File: src/rtl/video_pattern_gen.sv
// Video timing and RGB test-pattern source (dv/hs/vs + line_end).
// Build option: define PATTERN_ANIM_EN to scroll the ramp and checkerboard by frame count.
module video_pattern_gen #(
    parameter int unsigned H_ACTIVE = 1280,
    parameter int unsigned H_FP     = 110,
    parameter int unsigned H_SYNC   = 40,
    parameter int unsigned H_BP     = 220,
    parameter int unsigned V_ACTIVE = 720,
    parameter int unsigned V_FP     = 5,
    parameter int unsigned V_SYNC   = 5,
    parameter int unsigned V_BP     = 20,
    parameter bit          SYNC_POL = 1'b1
) (
    input  logic        clk,
    input  logic        rst,
    input  logic [1:0]  pat_sel_i,
    input  logic [23:0] solid_i,
    output logic [7:0]  red_o,
    output logic [7:0]  green_o,
    output logic [7:0]  blue_o,
    output logic        dv_o,
    output logic        hs_o,
    output logic        vs_o,
    output logic        line_end_o,
    output logic [7:0]  frame_cnt_o
);

    localparam int unsigned H_TOTAL = H_ACTIVE + H_FP + H_SYNC + H_BP;
    localparam int unsigned V_TOTAL = V_ACTIVE + V_FP + V_SYNC + V_BP;

    // Counters are at least 8/6 bits wide so x[7:0] and y[5] always exist.
    localparam int unsigned HW = ($clog2(H_TOTAL) < 8) ? 8 : $clog2(H_TOTAL);
    localparam int unsigned VW = ($clog2(V_TOTAL) < 6) ? 6 : $clog2(V_TOTAL);

    localparam logic [HW-1:0] H_LAST     = HW'(H_TOTAL - 1);
    localparam logic [HW-1:0] H_ACT      = HW'(H_ACTIVE);
    localparam logic [HW-1:0] H_ACT_LAST = HW'(H_ACTIVE - 1);
    localparam logic [HW-1:0] HS_BEG     = HW'(H_ACTIVE + H_FP);
    localparam logic [HW-1:0] HS_END     = HW'(H_ACTIVE + H_FP + H_SYNC);

    localparam logic [VW-1:0] V_LAST = VW'(V_TOTAL - 1);
    localparam logic [VW-1:0] V_ACT  = VW'(V_ACTIVE);
    localparam logic [VW-1:0] VS_BEG = VW'(V_ACTIVE + V_FP);
    localparam logic [VW-1:0] VS_END = VW'(V_ACTIVE + V_FP + V_SYNC);

    localparam int unsigned   BAR_W    = H_ACTIVE / 8;
    localparam int unsigned   BW       = (BAR_W > 1) ? $clog2(BAR_W) : 1;
    localparam logic [BW-1:0] BAR_LAST = BW'(BAR_W - 1);

    logic [HW-1:0] h_cnt;
    logic [VW-1:0] v_cnt;
    logic [BW-1:0] bar_px;
    logic [2:0]    bar_idx;
    logic [1:0]    pat_q;
    logic [23:0]   solid_q;

    logic          h_wrap;
    logic          v_wrap;
    logic          frame_wrap;
    logic          act;
    logic          hs_d;
    logic          vs_d;
    logic          le_d;
    logic [7:0]    x_eff;
    logic [7:0]    pix_r;
    logic [7:0]    pix_g;
    logic [7:0]    pix_b;

    assign h_wrap     = (h_cnt == H_LAST);
    assign v_wrap     = (v_cnt == V_LAST);
    assign frame_wrap = h_wrap && v_wrap;

`ifdef PATTERN_ANIM_EN
    assign x_eff = h_cnt[7:0] + frame_cnt_o;
`else
    assign x_eff = h_cnt[7:0];
`endif

    // Raster position: h runs every clock, v steps on each line wrap.
    always_ff @(posedge clk or negedge rst) begin
        if (!rst) begin
            h_cnt <= '0;
            v_cnt <= '0;
        end else begin
            h_cnt <= h_wrap ? '0 : h_cnt + 1'b1;
            if (h_wrap) begin
                v_cnt <= v_wrap ? '0 : v_cnt + 1'b1;
            end
        end
    end

    // Colour-bar index tracks h_cnt with a pixel-in-bar count, avoiding a divider.
    always_ff @(posedge clk or negedge rst) begin
        if (!rst) begin
            bar_px  <= '0;
            bar_idx <= '0;
        end else if (h_wrap) begin
            bar_px  <= '0;
            bar_idx <= '0;
        end else if (bar_px == BAR_LAST) begin
            bar_px  <= '0;
            bar_idx <= bar_idx + 1'b1;
        end else begin
            bar_px  <= bar_px + 1'b1;
        end
    end

    // Pattern selection and frame count only change on the frame wrap.
    always_ff @(posedge clk or negedge rst) begin
        if (!rst) begin
            pat_q       <= 2'd0;
            solid_q     <= '0;
            frame_cnt_o <= '0;
        end else if (frame_wrap) begin
            pat_q       <= pat_sel_i;
            solid_q     <= solid_i;
            frame_cnt_o <= frame_cnt_o + 1'b1;
        end
    end

    // Timing decode and pixel colour for the current raster position.
    always_comb begin
        act   = (h_cnt < H_ACT) && (v_cnt < V_ACT);
        hs_d  = (h_cnt >= HS_BEG) && (h_cnt < HS_END);
        vs_d  = (v_cnt >= VS_BEG) && (v_cnt < VS_END);
        le_d  = act && (h_cnt == H_ACT_LAST);
        pix_r = 8'h00;
        pix_g = 8'h00;
        pix_b = 8'h00;
        if (act) begin
            unique case (pat_q)
                2'd0: begin
                    pix_r = {8{~bar_idx[1]}};
                    pix_g = {8{~bar_idx[2]}};
                    pix_b = {8{~bar_idx[0]}};
                end
                2'd1: begin
                    pix_r = x_eff;
                    pix_g = x_eff;
                    pix_b = x_eff;
                end
                2'd2: begin
                    pix_r = {8{x_eff[5] ^ v_cnt[5]}};
                    pix_g = {8{x_eff[5] ^ v_cnt[5]}};
                    pix_b = {8{x_eff[5] ^ v_cnt[5]}};
                end
                2'd3: begin
                    pix_r = solid_q[23:16];
                    pix_g = solid_q[15:8];
                    pix_b = solid_q[7:0];
                end
            endcase
        end
    end

    // Register every stream output one clock behind the counters.
    always_ff @(posedge clk or negedge rst) begin
        if (!rst) begin
            red_o      <= '0;
            green_o    <= '0;
            blue_o     <= '0;
            dv_o       <= 1'b0;
            hs_o       <= ~SYNC_POL;
            vs_o       <= ~SYNC_POL;
            line_end_o <= 1'b0;
        end else begin
            red_o      <= pix_r;
            green_o    <= pix_g;
            blue_o     <= pix_b;
            dv_o       <= act;
            hs_o       <= hs_d ? SYNC_POL : ~SYNC_POL;
            vs_o       <= vs_d ? SYNC_POL : ~SYNC_POL;
            line_end_o <= le_d;
        end
    end

endmodule

File: config.mk
export PLATFORM = ihp-sg13g2
export DESIGN_NAME = video_pattern_gen
export DESIGN_NICKNAME = d
export VERILOG_FILES = /design/src/rtl/video_pattern_gen.sv
export SDC_FILE = /design/constraint.sdc
export NUM_CORES = 1
export LEC_CHECK = 0
export ABC_CLOCK_PERIOD_IN_PS = 1200
export BUFFER_PORTS_ARGS = -buffer_cell sg13g2_buf_2
export CAP_MARGIN = 40
export CORE_MARGIN = 30
export CORE_UTILIZATION = 30
export CTS_CLUSTER_DIAMETER = 120
export DETAILED_ROUTE_END_ITERATION = 16
export MAX_ROUTING_LAYER = Metal4
export PLACE_DENSITY = 0.47
export RECOVER_POWER = 100
export SLEW_MARGIN = 20
export SYNTH_ARGS = -nofsm -noshare
export SYNTH_HDL_FRONTEND = slang
export SYNTH_SLANG_ARGS = --single-unit
File: constraint.sdc
create_clock -name clk -period 1.2 [get_ports clk]
set_input_delay 0.06 -clock clk [delete_from_list [all_inputs] [get_ports clk]]
set_output_delay 0.06 -clock clk [all_outputs]
set_load 0.03 [all_outputs]
Word level (Yosys, flattened, before mapping)
Index checks and enable logic that the tools add are counted.
W data, S select, Z words.
- add/subtract/negate cells: 5
- multipliers: 0
- div/mod/pow operators: 0
- $lt $le $gt $ge: 6
- equal/unequal tests: 7
- shifts and indexed selects: 0
- muxes and demuxes: 14
- bitwise logic cells: 4
- reduce and logical (&&, ||, !) cells: 7
- operators with widths (cell ; count):
    $pmux W8 S4 ; 3
    $mux W8 ; 5
    $eq A11 B11 Y1 const B ; 2
    $lt A11 B11 Y1 const B ; 2
    $lt A10 B10 Y1 const B ; 2
    $add A8 B1 Y8 const B ; 2
    $add A11 B1 Y11 const B ; 1
    $ge A11 B11 Y1 const B ; 1
    $mux W11 ; 1
    $add A10 B1 Y10 const B ; 1
    $eq A10 B10 Y1 const B ; 1
    $ge A10 B10 Y1 const B ; 1
    $mux W10 ; 1
    $eq A8 B8 Y1 const B ; 1
    $mux W3 ; 2
    $logic_and A1 B1 Y1 ; 5
    $eq A2 B2 Y1 const B ; 2
    $add A3 B1 Y3 const B ; 1
    $not A1 Y1 ; 3
    $eq A2 B1 Y1 const B ; 1
    $logic_not A2 Y1 ; 1
    $mux W1 ; 2
    $reduce_bool A2 Y1 ; 1
    $xor A1 B1 Y1 ; 1
- flip-flop bits (word level): 94
- latch bits: 0
- bits in writable memories: 0
- ROM bits: 0
- input port bits: 28
- output and inout port bits: 36
- word-level logic and storage cells: 57
- memories kept: 0

Logic depth before layout (Yosys ltp)
Gate-level depths: netlist of the first run.
- depth after elaboration: 3
- depth in mapped cells: 7
- mapped depth without buffers: 4

Worst setup path before layout of the first run
OpenSTA, ideal clock, no wires.
- path type: register -> register
- from: reg h_cnt[4]
- to: reg solid_q[14]
- setup time: 118 ps
- data arrival time: 1085 ps
- required time: 1082 ps
- slack: -3 ps
- stages on the path, launching flop included: 7
- buffers on the path: 2
- clock period less this slack: 1203 ps
- cells stage by stage: dfrbpq_1 and4_1 and4_1 nand4_1 buf_4 buf_8 mux2_1
- longest elaborated chain between the ends: 2
- RTL lines (item ; RTL line ; text):
    from (decl) ; 50 ; logic [HW-1:0] h_cnt;
    from (signal assigned) ; 85 ; h_cnt <= h_wrap ? '0 : h_cnt + 1'b1;
    $eq A11 B11 Y1 ; 69 ; assign h_wrap = (h_cnt == H_LAST);
    $logic_and A1 B1 Y1 ; 71 ; assign frame_wrap = h_wrap && v_wrap;
    to (signal assigned) ; 116 ; solid_q <= solid_i;
    to (decl) ; 55 ; logic [23:0] solid_q;
Every way passes these cells.
A chain may end at the register's enable or synchronous reset.

Worst setup path after layout of the first run
- from: reg h_cnt[6]
- to: reg v_cnt[4]
- longest elaborated chain between the ends: 1
- RTL lines (item ; RTL line ; text):
    $eq A11 B11 Y1 ; 69 ;
    to (signal assigned) ; 87 ; v_cnt <= v_wrap ? '0 : v_cnt + 1'b1;
    to (decl) ; 51 ; logic [VW-1:0] v_cnt;
Every way passes these cells.

==> flow_summary_export.csv, run 1 <==
group,metric,value,unit
status,status,"finished, violations left",
status,violations,"max-fanout violations",
placed_design,dpl.hpwl,12140,um
die,io_pins,64,
placed_design,portBuffers,63,
layout,mostFrequentLayoutCell,"buf_1",
clock_tree,cts_sinks,94,
die,initial_core_util,30.79,%
drt,via_per_inst,6.046,
layout,final_cell_mix,"buf_1 (100), dfrbpq_1 (94), a21oi_1 (64)",
layout,multi_input_area,0.002763,sq mm
layout,postLayoutCellArea,0.009959,sq mm
drt,firstDrtPassIters,4,
logic_synthesis,synth.area.top_cells,"dfrbpq_1 (61%), a21oi_1 (7.7%), mux2_1 (6.5%), xnor2_1 (2.9%), xor2_1 (2.3%)",
logic_synthesis,syn_area,0.007559,sq mm
sta,finalCritPeriodShare,97.86,%
logic_synthesis,synth.distinct_cells,27,
grt,grt_max_degree,17,
clock_tree,root_buffer,"buf_8",
die,die_area,0.04784,sq mm
sta,drv_fanout,1,
sta,fmax,851.6,MHz
logic_synthesis,seq_area_frac_synth,60.92,%
sta,hold_viol_final,0,
grt,grt_overflow,0,
grt,antenna_found_initial,0,
drt,metal4_length,133,um
power,vdd_ir_drop_max,14.03,mV
power,leakage,973.6,nW
layout,seqCellArea,0.004605,sq mm
worst_setup_path,criticalPathCategory,"reg -> reg",
logic_synthesis,syn_avg_cell_area,20.26,sq um
die,tap_cells,0,
placed_design,dpl_cell_area,0.008575,sq mm
clock_tree,cts_tree,"done",
worst_setup_path,endpoint_kind,"flip-flop",
sta,rsz0062_at_grt,"yes",
sta,relSlewSlack,89.13,%
logic_synthesis,yosysWarningCount,1,
power,power_density,761.2,mW/mm^2
grt,grt_pass1_wl,24380,um
worst_setup_path,crit_fanout,7,
clock_tree,cts_buffers,17,
die,die_w,218.7,um
sta,slew_violations,0,
sta,fin_tns_setup,0,ps
sta,fin_skew,12.34,ps
die,floorplan.rows,41,
worst_setup_path,worstPathRequired,1370,ps
layout,final_util,40.57,%
drt,drc,0,
drt,dr_wl_metal3,7414,um
logic_synthesis,yosysTopAreaCell,"dfrbpq_1",
logic_synthesis,synth_top_cell_area_share,60.92,%
clock_tree,clkLatencyLatePin,300,ps
drt,wl,15750,um
logic_synthesis,synth_nets,401,
sta,layout_min_cycle_time,1174,ps
layout,area_growth,31.76,%
layout,num-nets-final,570,
sta,worst_pin_slew,272.6,ps
worst_hold_path,hp-class,"reg -> reg",
layout,diodes,0,
job,cap_viol_max_count,0,
drt,drt_iter0_drc,150,
drt,vias,3277,
drt,postRouteAntennaNets,0,
sta,setup_viol_count_final,0,
worst_setup_path,critPathLaunchType,"flip-flop",
worst_setup_path,critical_path_arrival,1340,ps
sta,timing.hold.ws,265.6,ps
clock_tree,cts.reportedPaths.clkPinSlew,30,ps
logic_synthesis,synthCells,373,
clock_tree,ctsLongestPathBuffers,2,
grt,grt_use_total,6.263,%
placed_design,gp_congestion,0.6584,
layout,layout-drive-gt1-share,13.10,%
layout,final.fill_count,1515,
die,core_area,0.02455,sq mm
clock_tree,htreeDepth,4,
die,chipHeight,218.7,um
drt,wl_per_cell,29.06,um
logic_synthesis,ys_ff_latch,94,
grt,grt_pass1_vias,3614,
drt,wl_metal2,8200,um
==> metal layers <==
layer	track usage, %	vias to the layer above	share of wire (%)
Metal1	-	1732	-
Metal4	0	0	0.84
Metal3	7.774	26	47
Metal2	10.60	1519	52
Metal5	-	-	0
==> synth_stat cells, drive strengths merged <==
cell type	instances
or3	2
a21o	4
mux2	27
o21ai	11
xor2	12
nand4	10
and3	3
dfrbpq	94
nor2	16
nand2	14
inv	17
and2	4
xnor2	15
nor3	11
nor4	14
nand2b	5
or2	4
and4	5
nand3	10
a22oi	1
nand3b	3
a21oi	64
or4	1
buf	20
nor2b	6
==> metrics by stage <==
step	setup WS (ps)	total power, mW	cells
after floorplan	3.721	4.474	373
after global placement	-25.95	4.662	492
after detailed placement	-19.03	4.662	492
after CTS	-1.450	7.666	539
after global routing	-65.01	7.790	542
final	25.72	7.581	542
==> critical path, cell delays in order (launching register included) <==
cell	delay [ps]
dfrbpq_1	190
and4_1	190
buf_1	90
nand4_1	140
buf_4	140
buf_8	90
nor3_2	100
xnor2_1	100
==> state kept, by name, indices dropped and copies added (netlist names) <==
signal	cells
blue_o	8
dv_o	1
frame_cnt_o	8
line_end_o	1
green_o	8
bar_px	8
vs_o	1
hs_o	1
red_o	8
solid_q	24
v_cnt	10
pat_q	2
bar_idx	3
h_cnt	11
==> path summary, 6_finish.rpt <==
kind	from	endpoint	slack, ps	cells past startpoint
worst max-delay path	h_cnt[6]$_DFF_PN0_	v_cnt[4]$_DFFE_PN0P_	30	7
worst min-delay path	frame_cnt_o[7]$_DFFE_PN0P_	frame_cnt_o[7]$_DFFE_PN0P_	270	1
worst max register to register	h_cnt[6]$_DFF_PN0_	v_cnt[4]$_DFFE_PN0P_	30	7
worst min register to register	frame_cnt_o[7]$_DFFE_PN0P_	frame_cnt_o[7]$_DFFE_PN0P_	270	1
max in group asynchronous	rst	frame_cnt_o[5]$_DFFE_PN0P_	210	4
min in group asynchronous	rst	red_o[7]$_DFF_PN0_	450	2
==> cell families after synthesis <==
| family | Yosys count | synth area share (%) |
|---|---|---|
| and+or+nand+nor | 108 | 13.63 |
| muxes | 27 | 6.481 |
| DFF | 94 | 60.92 |
| AOI/OAI and AO/OA | 80 | 9.817 |
| xor gates and xnor gates | 27 | 5.185 |
| buffers and inverters | 37 | 3.961 |
==> repair_timing <==
item	CTS	global route
hold buffers	26	1
gates resized for setup	5	25
setup endpoints to repair	21	52
setup buffers	2	2
gates cloned	0	0
pin swaps	2	17
hold endpoints to repair	26	2
==> power by group <==
group          switching (mW)  total (mW)  internal (mW)
Combinational           0.203       0.350          0.147
Sequential             0.0302        4.30           4.27
Clock                   0.928        2.93           2.00
==> layout make-up <==
type                    count  area share, %
flip-flops and latches     94          46.24
multi-input cells         242          27.75
clock inverters             2         0.1093
clock buffers              17          7.524
inverters                  17         0.9291
repair buffers            170          17.45
Power figures use the tool's default switching activity.
==> run 2: changes to the inputs <==
Settings changed: ABC_AREA from default to 0, CELL_PAD_IN_SITES_DETAIL_PLACEMENT from default to 0, CELL_PAD_IN_SITES_GLOBAL_PLACEMENT from default to 1, PLACE_DENSITY 0.47 to 0.55, REMOVE_ABC_BUFFERS from default to 1.
==> run 2 against run 1 <==
- the run ends with max-fanout violations, negative setup slack unresolved
- clock skew grew 2.0 ps
- hold slack lost 180 ps
- critical path depth shrank 1
- wire length grew 0.37%
- fmax shrank 2.3%
- sequential share of layout area grew 0.37 points
- clock power is essentially flat
- largest cell class unchanged
- highest routed layer unchanged
==> flow_summary_export.csv, run 2 (synthesized netlist as in run 1, its figures left out) <==
group,metric,value,unit
status,status,"finished, violations left",
status,violations,"max-fanout violations, negative setup slack",
worst_setup_path,worstPathRequired,1390,ps
grt,grt_pass1_wl,24390,um
sta,hold_viol_final,0,
sta,setup_ws,-1.993,ps
die,die_area,0.04784,sq mm
sta,timing.hold.ws,87.85,ps
drt,via_per_inst,6.030,
clock_tree,cts_buffers,17,
placed_design,place_inst,492,
power,p_sw,1.169,mW
power,vdd_ir_drop_max,8.584,mV
die,chipHeight,218.7,um
sta,drv_fanout,1,
placed_design,gp_congestion,0.6632,
power,sequentialPowerShare,56.6,%
layout,postLayoutCellArea,0.009888,sq mm
grt,grt_max_degree,17,
clock_tree,cts_sinks,94,
clock_tree,root_buffer,"buf_8",
die,die_w,218.7,um
layout,fin_cells,541,
sta,fmax,832.0,MHz
grt,grt_use_total,6.324,%
layout,final_cell_mix,"buf_1 (103), dfrbpq_1 (92), a21oi_1 (64)",
layout,mostFrequentLayoutCell,"buf_1",
power,power_density,767.5,mW/mm^2
drt,wl_per_cell,29.22,um
clock_tree,clkLatencyLatePin,310,ps
clock_tree,cts_tree,"done",
grt,antenna_found_initial,0,
worst_setup_path,crit_slowest_cell,"dfrbpq_1",
placed_design,dpl.hpwl,12100,um
power,comb_power_share,4.6,%
sta,fin_skew,14.31,ps
grt,grt_overflow,0,
worst_setup_path,cpPeakStageDelay,190,ps
grt,grt_pass1_vias,3515,
worst_hold_path,hp-class,"in -> async",
layout,largest_reg_flops,24,
sta,worst_pin_slew,282.0,ps
clock_tree,htreeDepth,4,
die,core_area,0.02455,sq mm
sta,rsz0062_at_grt,"yes",
layout,top_regs,"solid_q: 24 flops, h_cnt: 11 flops, v_cnt: 10 flops",
job,cap_viol_max_count,0,
worst_setup_path,ff2ff_setup_slack,-2,ps
placed_design,portBuffers,63,
worst_setup_path,crit_chain,"and4_1 > and4_1 > nand4_1 > buf_4 > buf_8 > mux2_1",
drt,postRouteAntennaNets,0,
power,p_int,6.419,mW
layout,top_register,"solid_q",
die,floorplan.rows,41,
worst_setup_path,criticalPathCategory,"reg -> reg",
worst_setup_path,endpoint_kind,"flip-flop",
drt,wl,15810,um
drt,vias,3262,
drt,drc,0,
drt,firstDrtPassIters,4,
power,p_sw_share,15.40,%
worst_setup_path,cp_common_cell,"and4_1",
worst_setup_path,critPathLaunchType,"flip-flop",
die,io_pins,64,
clock_tree,ctsLongestPathBuffers,2,
die,tap_cells,0,
layout,layout-drive-gt1-share,13.31,%
worst_setup_path,crit_fanout,7,
sta,finalCritPeriodShare,100.2,%
die,initial_core_util,30.79,%
sta,layout_min_cycle_time,1202,ps
layout,num-nets-final,569,
placed_design,dpl_cell_area,0.008655,sq mm
clock_tree,cts.reportedPaths.clkPinSlew,30,ps
sta,relSlewSlack,88.75,%
layout,final.fill_count,1512,
sta,setup_viol_count_final,1,
drt,drt_iter0_drc,98,
sta,slew_violations,0,
power,clkPwrFrac,38.8,%
layout,area_growth,30.82,%
layout,diodes,0,
power,leakage,979.6,nW
sta,fin_tns_setup,-1.993,ps
worst_setup_path,critical_path_arrival,1390,ps
[run 2: cell count changes in the layout (fill, tap and decap cells not counted), sizes merged]
cell	change
dlygate4sd3	-1
[run 2: power by group through the flow]
stage	sequential (mW)	clock, mW	combinational [mW]
final	4.30	2.94	0.349
after global placement	4.33	0	0.327
after CTS	4.30	3.00	0.382
after global routing	4.30	3.12	0.383
after detailed placement	4.33	0	0.327
after floorplan	4.40	0	0.0748
[run 2: area by class of cell]
type | instances | area (sq um) | share of cell area, %
sequential | 94 | 4609 | 46.61
clock inverter | 2 | 10.89 | 0.1101
timing repair buffer | 169 | 1660 | 16.79
multi-input combinational | 242 | 2767 | 27.98
clock buffer | 17 | 749.3 | 7.578
inverter | 17 | 92.53 | 0.9358
[run 2: stage by stage]
stage	utilization (%)	power [mW]	setup WS, ps
after floorplan	-	4.471	-1270
after global placement	35.25	4.662	-7.013
final	40.28	7.589	-1.993
after CTS	40.21	7.678	-16.65
after detailed placement	35.25	4.662	-111.3
after global routing	40.28	7.802	-81.39
[run 2: worst paths after layout]
check / end / cells past startpoint / from
max: solid_q[19]$_DFFE_PN0P_ / 6 / h_cnt[6]$_DFF_PN0_
min reg2reg: frame_cnt_o[7]$_DFFE_PN0P_ / 1 / frame_cnt_o[7]$_DFFE_PN0P_
min in group clk: frame_cnt_o[7]$_DFFE_PN0P_ / 1 / frame_cnt_o[7]$_DFFE_PN0P_
max reg2reg: solid_q[19]$_DFFE_PN0P_ / 6 / h_cnt[6]$_DFF_PN0_
max in group asynchronous: v_cnt[9]$_DFFE_PN0P_ / 4 / rst
min: solid_q[22]$_DFFE_PN0P_ / 1 / rst
[run 2: routing by layer]
| layer | share of wire [%] | routed length [um] | vias up | global-route usage [%] |
|---|---|---|---|---|
| Metal5 | 0 | 0 | - | - |
| Metal4 | 0.64 | 101 | 0 | 0 |
| Metal3 | 47 | 7505 | 24 | 7.645 |
| Metal2 | 52 | 8199 | 1506 | 10.97 |
| Metal1 | - | - | 1732 | - |
[run 2: timing repair]
| action | CTS | global route |
|---|---|---|
| gates resized for setup | 4 | 20 |
| setup buffers | 0 | 4 |
| hold endpoints to repair | 26 | 0 |
| pin swaps | 3 | 7 |
| hold buffers | 26 | 0 |
| endpoints found under the setup margin | 35 | 65 |
[run 2: critical path, delay by kind of cell (launching register included)]
kind          cells  cell delay (ps)
buf+inv           2              250
flops             1              190
simple gates      3              530
mux               1              130
==> run 3: changes to the inputs <==
Settings changed: ABC_AREA 0 to 1, PLACE_DENSITY 0.55 to 0.56.
==> run 3 against run 2 <==
- the run ends with max-fanout violations unresolved
- non-clock buffer count is 7 higher
- sequential cell count stayed put
- critical path depth grew 3
- register-to-register slack gained 50 ps
- wire length up 3.7%
- die area up 4.3%
- via count rose by 10%
- design area up 5.1%
- clock skew down 6.8 ps
- first-iteration DRC count is 51% higher
- largest cell class unchanged
==> flow_summary_export.csv, run 3 <==
group,metric,value,unit
die,core_area,0.02645,sq mm
status,status,"finished, violations left",
layout,top_regs,"solid_q: 24 flops, h_cnt: 11 flops, v_cnt: 10 flops",
layout,final.fill_count,1691,
layout,diodes,0,
grt,grt_pass1_wl,25610,um
grt,grt_max_degree,17,
sta,finalCritPeriodShare,96.34,%
sta,layout_min_cycle_time,1156,ps
logic_synthesis,ys_dominant_reg_cell,"dfrbpq_1",
logic_synthesis,syn_avg_cell_area,16.20,sq um
logic_synthesis,yosysWarningCount,1,
logic_synthesis,ys_ff_latch,94,
placed_design,dpl_cell_area,0.009065,sq mm
clock_tree,htreeDepth,4,
worst_setup_path,critPathLaunchType,"flip-flop",
worst_setup_path,r2r_start,"v_cnt[9]$_DFFE_PN0P_",
sta,setup_ws,43.88,ps
grt,use_metal2,11.27,%
worst_setup_path,crit_fanout,8,
logic_synthesis,ys_top_cells_by_count,"dfrbpq_1 (94), nor2_1 (78), inv_1 (67)",
power,leakage,1066,nW
grt,grt_busiest_layer,"Metal2",
clock_tree,root_buffer,"buf_8",
logic_synthesis,synth.most_common_cell,"dfrbpq_1",
die,floorplan.rows,43,
sta,setup_viol_count_final,0,
layout,area_growth,29.88,%
grt,grt.metal3_usage,6.964,%
logic_synthesis,yosysTopAreaCell,"dfrbpq_1",
clock_tree,cts_tree,"done",
power,p_sw_share,14.14,%
die,tap_cells,0,
logic_synthesis,synth.area.top_cells,"dfrbpq_1 (58%), nor2_1 (7.1%), nor3_1 (5.8%), inv_1 (4.6%), a21oi_1 (4.2%)",
sta,fmax,865.0,MHz
power,p_total,7.039,mW
logic_synthesis,synth.distinct_cells,28,
placed_design,post-place-ws,-83.57,ps
grt,grt_use_total,6.150,%
sta,slew_violations,0,
die,io_pins,64,
drt,postRouteAntennaNets,0,
sta,drv_fanout,1,
layout,final_cell_mix,"buf_1 (104), dfrbpq_1 (90), nor2_1 (73)",
clock_tree,ctsLongestPathBuffers,2,
worst_setup_path,critical_path_arrival,1320,ps
status,violations,"max-fanout violations",
sta,rsz0062_at_grt,"yes",
worst_setup_path,endpoint_kind,"flip-flop",
logic_synthesis,syn_area,0.008003,sq mm
grt,grt_overflow,0,
layout,largest_reg_flops,24,
placed_design,gp_congestion,0.6123,
worst_setup_path,crit_start,"v_cnt[9]$_DFFE_PN0P_",
power,p_sw,995.6,uW
clock_tree,cts_buffers,17,
clock_tree,cts.reportedPaths.clkPinSlew,30,ps
sta,fin_tns_setup,0,ps
layout,mostFrequentLayoutCell,"buf_1",
layout,postLayoutCellArea,0.01039,sq mm
sta,timing.hold.ws,106.3,ps
drt,firstDrtPassIters,6,
logic_synthesis,synthCells,494,
worst_setup_path,reg2regPathDepth,9,
drt,drc,0,
clock_tree,clkLatencyLatePin,300,ps
layout,layout-drive-gt1-share,14.71,%
power,clkPwrFrac,41.6,%
sta,fin_skew,7.540,ps
power,vdd_ir_drop_max,18.03,mV
power,sequentialPowerShare,56.3,%
worst_setup_path,criticalPathCategory,"reg -> reg",
grt,grt_pass1_vias,3953,
sta,hold_viol_final,0,
drt,wl_per_cell,24.36,um
power,power_density,677.2,mW/mm^2
worst_hold_path,hp-class,"in -> async",
die,die_w,223.3,um
die,chipHeight,223.3,um
grt,use_metal4,0,%
logic_synthesis,synth_top_cell_area_share,57.54,%
worst_setup_path,r2r-end,"pat_q[1]$_DFFE_PN0P_",
layout,top_register,"solid_q",
grt,antenna_found_initial,0,
layout,num-nets-final,701,
sta,relSlewSlack,89.88,%
worst_setup_path,ff2ff_setup_slack,40,ps
drt,drt_iter0_drc,148,
power,comb_power_share,2.0,%
die,die_area,0.04988,sq mm
worst_setup_path,worstPathRequired,1370,ps
drt,via_per_inst,5.349,
die,initial_core_util,30.26,%
placed_design,dpl.hpwl,12990,um
clock_tree,cts_sinks,94,
drt,vias,3600,
power,p_int,6.042,mW
job,cap_viol_max_count,0,
placed_design,portBuffers,63,
drt,wl,16390,um
logic_synthesis,seq_area_frac_synth,57.54,%
sta,worst_pin_slew,253.7,ps
run 3: changes by cell type after synthesis, sizes merged, moves of 27 or more:
| cell | previous run | this run |
|---|---|---|
| mux2 | 27 | 0 |
| a21oi | 64 | 37 |
| nor2 | 16 | 81 |
| inv | 17 | 73 |
| nand2 | 14 | 47 |
| nor3 | 11 | 54 |
run 3: timing repair:
item	4_1_cts	5_1_grt
pin swaps	1	6
setup buffers	0	7
gates resized for setup	3	36
hold buffers	26	0
gates cloned	0	0
setup endpoints to repair	7	36
hold endpoints to repair	26	0
run 3: cell families (layout without fill, tap and decap cells):
kind of cell           after synthesis  in the layout  share of synthesized area, %
AO/OA/AOI/OAI                       64             64                         7.389
XOR/XNOR                            17             17                         3.083
buffers and inverters               89            268                         7.912
flip-flops                          94             94                         57.54
AND/OR/NAND/NOR                    230            230                         24.08
run 3: final cells by class:
cell class	count	area, sq um	area share, %
flip-flops and latches	94	4612	44.37
clock inverters	2	10.89	0.1047
inverters	73	413.7	3.980
repair buffers	176	1773	17.05
clock buffers	17	749.3	7.209
multi-input cells	311	2836	27.28
run 3: power groups by stage:
stage	sequential (mW)	combinational, mW	clock [mW]
floorplan	4.00	0.00760	0
global placement	4.00	0.0984	0
detailed placement	4.00	0.0994	0
CTS	3.96	0.151	3.00
global route	3.96	0.157	3.10
finish	3.97	0.141	2.93
run 3: per-stage QoR:
step	cells	utilization, %
6_report	673	39.30
5_1_grt	673	39.30
4_1_cts	666	38.79
3_5_place_dp	621	34.27
3_3_place_gp	619	34.22
2_1_floorplan	478	-
run 3: worst max-delay path by stage:
stage                                 end  slack, ps  cells after the start
2_1_floorplan  frame_cnt_o[0]$_DFFE_PN0P_      -1040                      5
3_3_place_gp         v_cnt[7]$_DFFE_PN0P_         -9                      7
3_5_place_dp       solid_q[3]$_DFFE_PN0P_        -80                      9
4_1_cts            solid_q[3]$_DFFE_PN0P_         20                      9
5_1_grt              pat_q[1]$_DFFE_PN0P_        -40                      9
6_report             pat_q[1]$_DFFE_PN0P_         40                      9
run 3: layer usage:
metal	vias to the layer above	wire length, um
Metal1	2019	-
Metal2	1562	9446
Metal4	0	75
Metal5	-	0
Metal3	19	6872
run 3: worst max-delay path, stage by stage (launching register included):
cell and delay (ps):
dfrbpq_2 190, nand2_2 50, nor3_2 110, nand4_1 200
nor2_2 120, buf_8 110, buf_8 80, buf_16 70
nor2_1 30, a21oi_1 70
